--- src/rtl/md_pkg.sv ---
// Shared definitions for the multiply/divide requester: op codes matching the
// engine select, FSM state encoding and timeout counter sizing.
package md_pkg;

  localparam logic OP_MUL = 1'b0;
  localparam logic OP_DIV = 1'b1;

  typedef enum logic [1:0] {
    ST_IDLE  = 2'd0,
    ST_ISSUE = 2'd1,
    ST_WAIT  = 2'd2,
    ST_RESP  = 2'd3
  } state_e;

  // Counter must be able to hold the timeout value itself.
  function automatic int tmo_cnt_w(input int timeout_cyc);
    return $clog2(timeout_cyc + 1);
  endfunction

endpackage

--- src/rtl/md_requester.sv ---
// Sequencer for the iterative multi_div engine: takes one command, pulses the
// engine enable, waits (bounded) for the result strobe and returns a response.
module md_requester
  import md_pkg::*;
#(
  parameter int SIZE_A      = 128,
  parameter int SIZE_B      = 64,
  parameter int TAG_W       = 4,
  parameter int TIMEOUT_CYC = 255
) (
  input  logic                     clk,
  input  logic                     reset_n,
  input  logic                     cmd_valid,
  output logic                     cmd_ready,
  input  logic                     cmd_op,
  input  logic [SIZE_A-1:0]        cmd_a,
  input  logic [SIZE_B-1:0]        cmd_b,
  input  logic [TAG_W-1:0]         cmd_tag,
  output logic                     md_en,
  output logic                     md_select,
  output logic [SIZE_A-1:0]        md_a,
  output logic [SIZE_B-1:0]        md_b,
  input  logic [SIZE_A+SIZE_B-1:0] md_p,
  input  logic                     md_valid,
  input  logic                     md_busy,
  output logic                     rsp_valid,
  input  logic                     rsp_ready,
  output logic [SIZE_A+SIZE_B-1:0] rsp_data,
  output logic                     rsp_dz,
  output logic                     rsp_err,
  output logic [TAG_W-1:0]         rsp_tag
);

  localparam int P_W   = SIZE_A + SIZE_B;
  localparam int CNT_W = tmo_cnt_w(TIMEOUT_CYC);

  state_e             state_q, state_d;
  logic               op_q, op_d;
  logic [SIZE_A-1:0]  a_q, a_d;
  logic [SIZE_B-1:0]  b_q, b_d;
  logic [TAG_W-1:0]   tag_q, tag_d;
  logic [CNT_W-1:0]   cnt_q, cnt_d;
  logic [CNT_W-1:0]   cnt_inc;
  logic               ready_q;
  logic [P_W-1:0]     rsp_data_q, rsp_data_d;
  logic               rsp_dz_q, rsp_dz_d;
  logic               rsp_err_q, rsp_err_d;

  assign cnt_inc = cnt_q + CNT_W'(1);

  always_comb begin
    state_d    = state_q;
    op_d       = op_q;
    a_d        = a_q;
    b_d        = b_q;
    tag_d      = tag_q;
    cnt_d      = cnt_q;
    rsp_data_d = rsp_data_q;
    rsp_dz_d   = rsp_dz_q;
    rsp_err_d  = rsp_err_q;
    md_en      = 1'b0;

    case (state_q)
      ST_IDLE: begin
        if (cmd_valid && cmd_ready) begin
          op_d  = cmd_op;
          a_d   = cmd_a;
          b_d   = cmd_b;
          tag_d = cmd_tag;
          // Divide by zero is answered locally; the engine never sees it.
          if (cmd_op == OP_DIV && cmd_b == '0) begin
            rsp_data_d = '1;
            rsp_dz_d   = 1'b1;
            rsp_err_d  = 1'b0;
            state_d    = ST_RESP;
          end else begin
            state_d = ST_ISSUE;
          end
        end
      end

      ST_ISSUE: begin
        // Hold off while the engine is still draining an earlier (possibly
        // abandoned) operation, including its final strobe cycle.
        if (!md_busy && !md_valid) begin
          md_en   = 1'b1;
          cnt_d   = '0;
          state_d = ST_WAIT;
        end
      end

      ST_WAIT: begin
        cnt_d = cnt_inc;
        if (md_valid) begin
          rsp_data_d = md_p;
          rsp_dz_d   = 1'b0;
          rsp_err_d  = 1'b0;
          state_d    = ST_RESP;
        end else if (cnt_inc == CNT_W'(TIMEOUT_CYC)) begin
          rsp_data_d = '0;
          rsp_dz_d   = 1'b0;
          rsp_err_d  = 1'b1;
          state_d    = ST_RESP;
        end
      end

      ST_RESP: begin
        if (rsp_ready) begin
          state_d = ST_IDLE;
        end
      end

      default: state_d = ST_IDLE;
    endcase
  end

  always_ff @(posedge clk or negedge reset_n) begin
    if (!reset_n) begin
      state_q    <= ST_IDLE;
      op_q       <= OP_MUL;
      a_q        <= '0;
      b_q        <= '0;
      tag_q      <= '0;
      cnt_q      <= '0;
      ready_q    <= 1'b0;
      rsp_data_q <= '0;
      rsp_dz_q   <= 1'b0;
      rsp_err_q  <= 1'b0;
    end else begin
      state_q    <= state_d;
      op_q       <= op_d;
      a_q        <= a_d;
      b_q        <= b_d;
      tag_q      <= tag_d;
      cnt_q      <= cnt_d;
      // Registered so cmd_ready reads 0 while reset is held.
      ready_q    <= (state_d == ST_IDLE);
      rsp_data_q <= rsp_data_d;
      rsp_dz_q   <= rsp_dz_d;
      rsp_err_q  <= rsp_err_d;
    end
  end

  assign cmd_ready = ready_q;
  assign md_select = op_q;
  assign md_a      = a_q;
  assign md_b      = b_q;
  assign rsp_valid = (state_q == ST_RESP);
  assign rsp_data  = rsp_data_q;
  assign rsp_dz    = rsp_dz_q;
  assign rsp_err   = rsp_err_q;
  assign rsp_tag   = tag_q;

endmodule

--- config.mk ---
export PLATFORM = ihp-sg13g2
export DESIGN_NAME = md_requester
export DESIGN_NICKNAME = d
export VERILOG_FILES = /design/src/rtl/md_pkg.sv /design/src/rtl/md_requester.sv
export SDC_FILE = /design/constraint.sdc
export NUM_CORES = 1
export LEC_CHECK = 0
export ABC_AREA = 1
export BUFFER_PORTS_ARGS = -buffer_cell sg13g2_buf_1
export CORE_MARGIN = 22
export CORE_UTILIZATION = 45
export CTS_CLUSTER_DIAMETER = 120
export DETAILED_ROUTE_END_ITERATION = 7
export GPL_TIMING_DRIVEN = 1
export MAX_ROUTING_LAYER = Metal4
export PLACE_DENSITY = 0.74
export SYNTH_ARGS = -nofsm -noshare
export SYNTH_HDL_FRONTEND = slang
export SYNTH_SLANG_ARGS = --single-unit
--- constraint.sdc ---
create_clock -name clk -period 1.2 [get_ports clk]
set_input_delay 0.18 -clock clk [delete_from_list [all_inputs] [get_ports clk]]
set_output_delay 0.18 -clock clk [all_outputs]
set_load 0.05 [all_outputs]
After elaboration in Yosys (flattened, before gate mapping)

Index checks and enable logic that the tools add are counted.

$add $sub $neg: 1
Multipliers: 0
Div/mod/pow operators: 0
Order comparisons: 0
Equal/unequal tests: 8
Shift-type cells: 0
Mux-type cells: 26
Bitwise logic cells: 0
Reductions and logical operators: 13

Operator list:

| cell                | number |
|---|---|
| $mux 192            | 4 |
| $pmux 192 s2        | 1 |
| $logic_not 64->1    | 1 |
| $pmux 8 s2          | 1 |
| $mux 2              | 6 |
| $mux 1              | 10 |
| $add 8x1->8 const B | 1 |
| $eq 8x8->1 const B  | 1 |
| $mux 8              | 1 |
| $pmux 2 s4          | 1 |
| $ne 2x2->1 const B  | 3 |
| $eq 2x2->1 const B  | 2 |
| $logic_not 2->1     | 2 |
| $pmux 1 s2          | 2 |
| $reduce_and 2->1    | 2 |
| $reduce_and 4->1    | 1 |
| $reduce_bool 2->1   | 2 |
| $logic_and 1x1->1   | 3 |
| $ne 3x3->1 const B  | 1 |
| $eq 2x1->1 const B  | 1 |
| $logic_not 1->1     | 2 |

Bits in registers: 402
Bits in latches: 0
RAM bits: 0
ROM bits: 0
Input port bits: 395
Output and inout port bits: 394
Word-level logic and storage cells: 58
Memories kept: 0

Depth between registers and ports, before layout

Gate-level depths: netlist (run 1).

Word-level depth: 6
Depth in mapped cells: 14
Depth with buffers taken out: 10

Least setup slack after synthesis (run 1)

No wires, ideal clock.

Path kind: reg-to-reg
From: reg ready_q, in the netlist cmd_ready
To: reg rsp_data_q[100], in the netlist rsp_data[100]
Data arrival time: 1291 ps
Required time: 1080 ps
Setup slack: -211 ps
Cell stages (with the launch flop): 14
Clock period less this slack: 1411 ps
Cell sequence: dfrbpq_1 > nand2_1 > nand2b_1 > buf_1 > nor2_1 > nor2b_1 > nand3_1 > buf_2 > nand3_1 > buf_8 > buf_16 > buf_16 > nand2b_2 > nand2_1

Word-level cells in the longest chain between the ends: 3

Ends and longest elaborated chain:

| what                              | RTL line            | text |
|---|---|---|
| start: declaration                | md_requester.sv:44  | `logic ready_q;` |
| start signal: assignment          | md_requester.sv:137 | `ready_q <= (state_d == ST_IDLE);` |
| $logic_and 1x1->1                 | md_requester.sv:65  | `if (cmd_valid && cmd_ready) begin` |
| $ne 2x2->1 (no source line)       | -                   |  |
| $reduce_and 4->1 (no source line) | -                   |  |
| end signal: assignment            | md_requester.sv:138 | `rsp_data_q <= rsp_data_d;` |
| end: declaration                  | md_requester.sv:45  | `logic [P_W-1:0] rsp_data_q, rsp_data_d;` |

Every way passes these cells.
A chain may end at the register's enable or synchronous reset.

Worst setup path in the final report (run 1)

From: reg cnt_q[2]
To: reg rsp_data_q[135], in the netlist rsp_data[135]

Word-level cells in the longest chain between the ends: 4

Ends and longest elaborated chain:

| what                              | RTL line            | text |
|---|---|---|
| start: declaration                | md_requester.sv:42  | `logic [CNT_W-1:0] cnt_q, cnt_d;` |
| start signal: assignment          | md_requester.sv:135 | `cnt_q <= cnt_d;` |
| $add 8x1->8                       | md_requester.sv:49  | `assign cnt_inc = cnt_q + CNT_W'(1);` |
| $eq 8x8->1                        | md_requester.sv:99  | `end else if (cnt_inc == CNT_W'(TIMEOUT_CYC)) begin` |
| $ne 3x3->1 (no source line)       | -                   |  |
| $reduce_and 4->1 (no source line) | -                   |  |

Every way passes these cells.

==> results of run 1 <==
what timing repair did:
action / 4_1_cts / 5_1_grt
setup endpoints to repair: 350 / 330
hold endpoints to repair: 89 / 15
hold buffers: 89 / 15
resized for setup: 135 / 83
pin swaps: 3 / 8
setup buffers: 15 / 14
flip-flops by register name, summed over array words and instances, names as in the netlist:
signal     count
rsp_data     192
md_a         128
md_b          64
cnt_q          8
rsp_tag        4
state_q        2
cmd_ready      1
md_select      1
rsp_dz         1
rsp_err        1
kinds of logic (layout without fill, tap and decap cells):
| logic type | count (synthesis) | after routing | synth area share (%) |
|---|---|---|---|
| and+or+nand+nor | 694 | 694 | 20.0 |
| DFF | 402 | 402 | 58.5 |
| AOI/OAI and AO/OA | 220 | 220 | 5.93 |
| muxes | 183 | 183 | 9.86 |
| buffers and inverters | 179 | 1492 | 5.70 |
| xor gates and xnor gates | 1 | 1 | 0.0431 |
| other | 0 | 1 | 0 |
worst paths after layout:
kind / endpoint / start / slack [ns] / cells after the start
worst max-delay path: rsp_data[135] / cnt_q[2] / -0.36 / 13
worst min-delay path: md_a[82] / cmd_a[82] / 0.05 / 2
worst max register to register: rsp_data[135] / cnt_q[2] / -0.36 / 13
worst min register to register: rsp_data[30] / rsp_data[30] / 0.30 / 2
max in group asynchronous: rsp_data[47] / reset_n / 0.26 / 5
min in group asynchronous: rsp_data[118] / reset_n / 0.32 / 2
power by group through the flow:
stage | clock, mW | combinational, mW | sequential (mW)
2_1_floorplan | 0 | 7.80 | 40.0
3_3_place_gp | 0 | 25.5 | 29.9
3_5_place_dp | 0 | 25.9 | 30.1
4_1_cts | 11.4 | 26.9 | 30.1
5_1_grt | 11.9 | 29.1 | 30.7
6_report | 11.5 | 27.9 | 30.4
cells in the final DEF, fill, tap and decap left out, drive strengths merged:
| cell | count |
|---|---|
| xnor2 | 1 |
| nor2 | 48 |
| inv | 24 |
| dlygate4sd3 | 104 |
| o21ai | 21 |
| nor3 | 3 |
| nor2b | 3 |
| antennanp | 1 |
| mux2 | 183 |
| nand2b | 195 |
| a21oi | 199 |
| buf | 1364 |
| nand2 | 245 |
| nand4 | 194 |
| nand3 | 5 |
| nand3b | 1 |
| dfrbpq | 402 |
through the flow:
stage,util (%),hold WS (ns),instances,TNS (ns)
finish,65.6,0.0457,2993,-58.48
global placement,57.1,0.278,2781,-117.49
CTS,64.5,0.000124,2966,-49.65
floorplan,-,0.260,1679,-16.74
detailed placement,57.3,0.280,2797,-139.75
global route,65.6,-0.00118,2993,-92.07
metal layers:
| metal | vias to the layer above | wire [µm] | share of wire (%) | track usage (%) |
|---|---|---|---|---|
| Metal3 | 884 | 50400 | 43 | 21.6 |
| Metal2 | 9270 | 58900 | 51 | 34.5 |
| Metal4 | 0 | 7380 | 6.3 | 1.15 |
| Metal1 | 8776 | - | - | - |
| Metal5 | - | 0 | 0 | - |
area by class of cell:
| class | instances | area, µm² | share of cell area, % |
|---|---|---|---|
| flip-flops and latches | 402 | 19700 | 40.4 |
| repair buffers | 1401 | 13900 | 28.6 |
| multi-input cells | 1098 | 12200 | 25.0 |
| clock buffers | 67 | 2800 | 5.74 |
| inverters | 24 | 132 | 0.272 |
| diodes | 1 | 5.44 | 0.0112 |
worst reg2reg max path, stage by stage, from the launching register on:
cell and delay [ns]:
dfrbpq_2 0.19, nand2_2 0.07, nor2_2 0.09, nand3_1 0.15, buf_2 0.13, a21oi_2 0.07
nand3_1 0.13, buf_1 0.12, buf_8 0.09, buf_4 0.10, buf_8 0.08, buf_2 0.11
nand4_1 0.05, nand2_1 0.06
==> impl_metrics.yaml, run 1 <==
outcome:
  status: "complete, but fails checks"
  violations: "negative setup slack"
logic_synthesis:
  synthCells: 1679
  synth_area_per_cell_um2: 20.1
  yosys.area.top_type: "dfrbpq_1"
  syn_area_um2: 33700
  ys_dominant_reg_cell: "dfrbpq_1"
  netlist_top_cells_count: "dfrbpq_1 (402), nand2_1 (244), a21oi_1 (199), nand4_1 (194), mux2_1 (183)"
  synth_top_area_share_pct: 58.5
  synth_warnings: 1
  synth-seq-cells: 402
  yosysMostFrequentCell: "dfrbpq_1"
  synth_nets: 2074
  yosysSeqAreaShare_pct: 58.5
  yosysUniqueCellTypes: 22
  yosys-top-cells-area: "dfrbpq_1 (58%), mux2_1 (9.9%), nand4_1 (6.3%)"
placed_design:
  dpl_cell_area_um2: 42600
  place_ws_ns: -0.776
  port-buffer-count: 788
  gp_congestion: 0.832
  hpwl_mm: 84.4
sta:
  grt_setup_unrepaired: "yes"
  drv_fanout: 0
  skew_ns: 0.0108
  slew_headroom_pct: 88.3
  hold_violations: 0
  timing.final.crit_share_pct: 130
  setup_ws_ns: -0.363
  setup_viol: 199
  tightest_slew_ns: 0.292
  finalMaxSlewViolations: 0
  fmax_ghz: 0.640
  period_minus_slack_ns: 1.56
drt:
  drc_errors: 0
  drt-initial-drc-count: 1182
  routed_wl_mm: 117
  routedWlPerCell_um: 39.0
  dr_total_vias: 18930
  firstDrtPassIters: 5
  ant_nets: 0
  vias_per_cell: 6.32
worst_setup_path:
  cp_cell_sequence: "nand2_2 > nor2_2 > nand3_1 > buf_2 > a21oi_2 > nand3_1 > buf_1 > buf_8 > buf_4 > buf_8 > buf_2 > nand4_1 > nand2_1"
  cp_top_family: "buffers and inverters"
  cp_slowest_cell: "dfrbpq_2"
  end_kind: "flop"
  crit_path_max_incr_delay_ns: 0.19
  worstPathMaxFanout: 8
  cp-start-kind: "flop"
  required_ns: 1.42
  crit_type: "reg2reg"
  critPathBufInv: 6
  arrival_ns: 1.78
power_and_ir_drop:
  powerDensity_nw_per_um2: 1430
  p_total_mw: 69.8
  p_int_mw: 44.1
  switchingPower_mw: 25.8
  ir_drop_mv: 26.3
  seq_power_share_pct: 43.6
  p_leak_nw: 2080
  pwr-share-clk_pct: 16.5
  p_sw_share_pct: 36.9
  p_comb_share_pct: 39.9
global_routing:
  grt_max_degree: 9
  antenna_found_initial: 1
  overflow: 0
  grt_pass1_vias: 18823
  track_usage_pct: 19.3
  grt_first_pass_wirelength_mm: 160
clocking:
  cts.path.max_buffers: 3
  numCtsBuffers: 60
  tritoncts: "done"
  htreeDepth: 3
  clock-root-buffer: "buf_8"
  clk_latency_ns: 0.35
  cts_sinks: 402
  path_clk_slew_ns: 0.03
flow_run:
  cap_violations: 0
finish:
  stdcell_area_um2: 48800
  drive_gt1_share_pct: 15.3
  syn_to_final_growth_pct: 44.8
  n_fill_cell: 3210
  layout.nets: 3382
floorplan:
  initial_core_util_pct: 45.3
  rows: 72
  io_pins: 789
  die_h_um: 318
  die_w_um: 318
  core_um2: 74300
  taps: 0
  die-area_um2: 101000
min_path:
  min_path_type: "in2reg"
(Power assumes the default switching activity.)
==> run 2: changes to the inputs <==
ABC_AREA = unset   (was 1)
CORE_UTILIZATION = 44   (was 45)
PLACE_DENSITY = 0.78   (was 0.74)
==> run 2 against run 1 <==
Highest routed layer unchanged. Hold slack lost 0.0019 ns. Global-route usage rose by 0.44 points. The run still ends with negative setup slack unresolved. Routed wire length fell by 2.8%. First-iteration DRC count up 32%. Synthesized cell count is 17% lower. Final area shrank 4.5%. Sequential cell count did not move. Total power is 11% lower. Fmax is 10% higher. Register-to-register slack gained 0.15 ns. Synthesized area fell by 8.2%. Via count is 5.4% lower.
==> impl_metrics.yaml, run 2 <==
worst_setup_path:
  cp-start-kind: "flop"
  end_kind: "flop"
  crit_type: "reg2reg"
  cp_slowest_cell: "dfrbpq_1"
  required_ns: 1.41
  crit_top_cell: "buf_2"
  arrival_ns: 1.63
  cp_top_family: "buffers and inverters"
  crit_path_max_incr_delay_ns: 0.18
  critPathBufInv: 5
  worstPathMaxFanout: 8
  cp_cell_sequence: "and4_1 > nand4_1 > buf_2 > a21oi_2 > buf_2 > buf_16 > buf_8 > buf_1 > nor2_1 > a22oi_1"
logic_synthesis:
  syn_area_um2: 30900
  synth_top_area_share_pct: 63.7
  synthCells: 1397
  yosysUniqueCellTypes: 27
  synth_area_per_cell_um2: 22.1
  yosys.area.top_type: "dfrbpq_1"
  synth_warnings: 1
  yosysSeqAreaShare_pct: 63.7
  yosysMostFrequentCell: "dfrbpq_1"
  netlist_top_cells_count: "dfrbpq_1 (402), nor2_1 (199), mux2_1 (198), a21oi_1 (197), a22oi_1 (192)"
  synth-seq-cells: 402
  ys_dominant_reg_cell: "dfrbpq_1"
  yosys-top-cells-area: "dfrbpq_1 (64%), mux2_1 (12%), a22oi_1 (6.7%)"
  synth_nets: 1792
drt:
  dr_total_vias: 17910
  routed_wl_mm: 113
  route.metal3.wl_mm: 49.7
  firstDrtPassIters: 5
  wl_metal2_mm: 55.1
  wl_metal4_mm: 8.69
  vias_per_cell: 6.64
  ant_nets: 0
  drt-initial-drc-count: 1564
  drc_errors: 0
  routedWlPerCell_um: 42.0
sta:
  grt_setup_unrepaired: "yes"
  drv_fanout: 0
  timing.final.crit_share_pct: 118
  holdWs_ns: 0.0439
  finalMaxSlewViolations: 0
  fmax_ghz: 0.706
  setup_viol: 207
  hold_violations: 0
  setup_ws_ns: -0.217
  period_minus_slack_ns: 1.42
  skew_ns: 0.0151
  tightest_slew_ns: 0.343
  slew_headroom_pct: 86.3
global_routing:
  overflow: 0
  grt_max_degree: 9
  grt_first_pass_wirelength_mm: 152
  track_usage_pct: 19.7
  grt_pass1_vias: 17328
  antenna_found_initial: 0
finish:
  stdcell_area_um2: 46600
  final_cell_mix: "buf_1 (1031), dfrbpq_1 (400), a21oi_1 (197), nor2_1 (197), mux2_1 (197)"
  diodes: 0
  syn_to_final_growth_pct: 50.6
  final_common_cell: "buf_1"
  layout.nets: 3089
  largest_register_ff_count: 192
  drive_gt1_share_pct: 11.3
power_and_ir_drop:
  seq_power_share_pct: 44.5
  pwr-share-clk_pct: 18.6
  p_comb_share_pct: 36.9
  ir_drop_mv: 17.9
  p_leak_nw: 1910
  powerDensity_nw_per_um2: 1330
  p_sw_share_pct: 35.7
  p_total_mw: 61.8
  switchingPower_mw: 22.1
  p_int_mw: 39.8
floorplan:
  core_um2: 69100
  io_pins: 789
  taps: 0
  die_h_um: 309
  initial_core_util_pct: 44.8
  rows: 69
  die-area_um2: 95600
  die_w_um: 309
outcome:
  violations: "negative setup slack"
  status: "complete, but fails checks"
min_path:
  min_path_type: "in2reg"
clocking:
  path_clk_slew_ns: 0.03
  cts_sinks: 402
  cts.path.max_buffers: 3
  clk_latency_ns: 0.36
  htreeDepth: 3
  numCtsBuffers: 60
  tritoncts: "done"
  clock-root-buffer: "buf_8"
flow_run:
  cap_violations: 0
placed_design:
  hpwl_mm: 81.0
  port-buffer-count: 788
  dpl_cell_area_um2: 39600
  gp_congestion: 0.834
  place_ws_ns: -0.582
## run 2: per-layer routing
metal   track usage, %  share of wire (%)  up-vias
Metal3            22.1                 44     1031
Metal2            35.4                 49     8895
Metal1               -                  -     7984
Metal4            1.15                7.7        0
Metal5               -                  0        -
## run 2: power groups by stage
stage | Combinational, mW | Sequential [mW] | Clock, mW
final | 22.8 | 27.5 | 11.5
after floorplan | 5.68 | 35.7 | 0
after detailed placement | 21.3 | 27.2 | 0
after CTS | 21.7 | 27.3 | 11.4
after global placement | 20.9 | 27.1 | 0
after global routing | 23.7 | 27.8 | 11.9
## run 2: final cells by class
type / instances / area [µm²]
fill: 2776 / 22500
inverter: 6 / 38.1
multi-input combinational: 850 / 9650
clock buffer: 66 / 2800
timing repair buffer: 1374 / 14400
sequential: 402 / 19700
## run 2: logic make-up (layout without fill, tap and decap cells)
logic type / Yosys count / in the layout / synth area share [%]
and+or+nand+nor: 249 / 249 / 6.49
muxes: 198 / 198 / 11.6
buffers and inverters: 145 / 1446 / 5.23
DFF: 402 / 402 / 63.7
xor gates and xnor gates: 1 / 1 / 0.0469
AOI/OAI and AO/OA: 402 / 402 / 12.9
## run 2: metrics by stage
step | util [%] | instances | TNS, ns
finish | 67.4 | 2698 | -30.59
global route | 67.4 | 2698 | -56.46
CTS | 65.7 | 2681 | -50.94
detailed placement | 57.4 | 2474 | -93.59
global placement | 57.3 | 2468 | -91.26
floorplan | - | 1397 | -0.477
## run 2: worst reg2reg max path, delay by kind of cell (launching register included)
family / cells / stage delay (ns)
buf+inv: 5 / 0.57
simple gates: 3 / 0.31
compound gates: 2 / 0.23
flops: 1 / 0.18
## run 2: worst paths after layout
kind	cells after the start	start	endpoint	slack [ns]
max	10	cnt_q[6]	rsp_data[81]	-0.22
min	3	md_p[39]	rsp_data[39]	0.04
max reg2reg	10	cnt_q[6]	rsp_data[81]	-0.22
min reg2reg	1	md_a[73]	md_a[73]	0.31
max in group asynchronous	5	reset_n	md_a[124]	0.49
min in group asynchronous	2	reset_n	rsp_data[92]	0.18
## run 2: what timing repair did
| item | in CTS | in global routing |
|---|---|---|
| gates resized for setup | 83 | 103 |
| cloned | 0 | 0 |
| setup buffers | 34 | 11 |
| setup endpoints to repair | 340 | 241 |
| pin swaps | 23 | 27 |
| endpoints found under the hold margin | 107 | 15 |
| hold buffers | 107 | 15 |
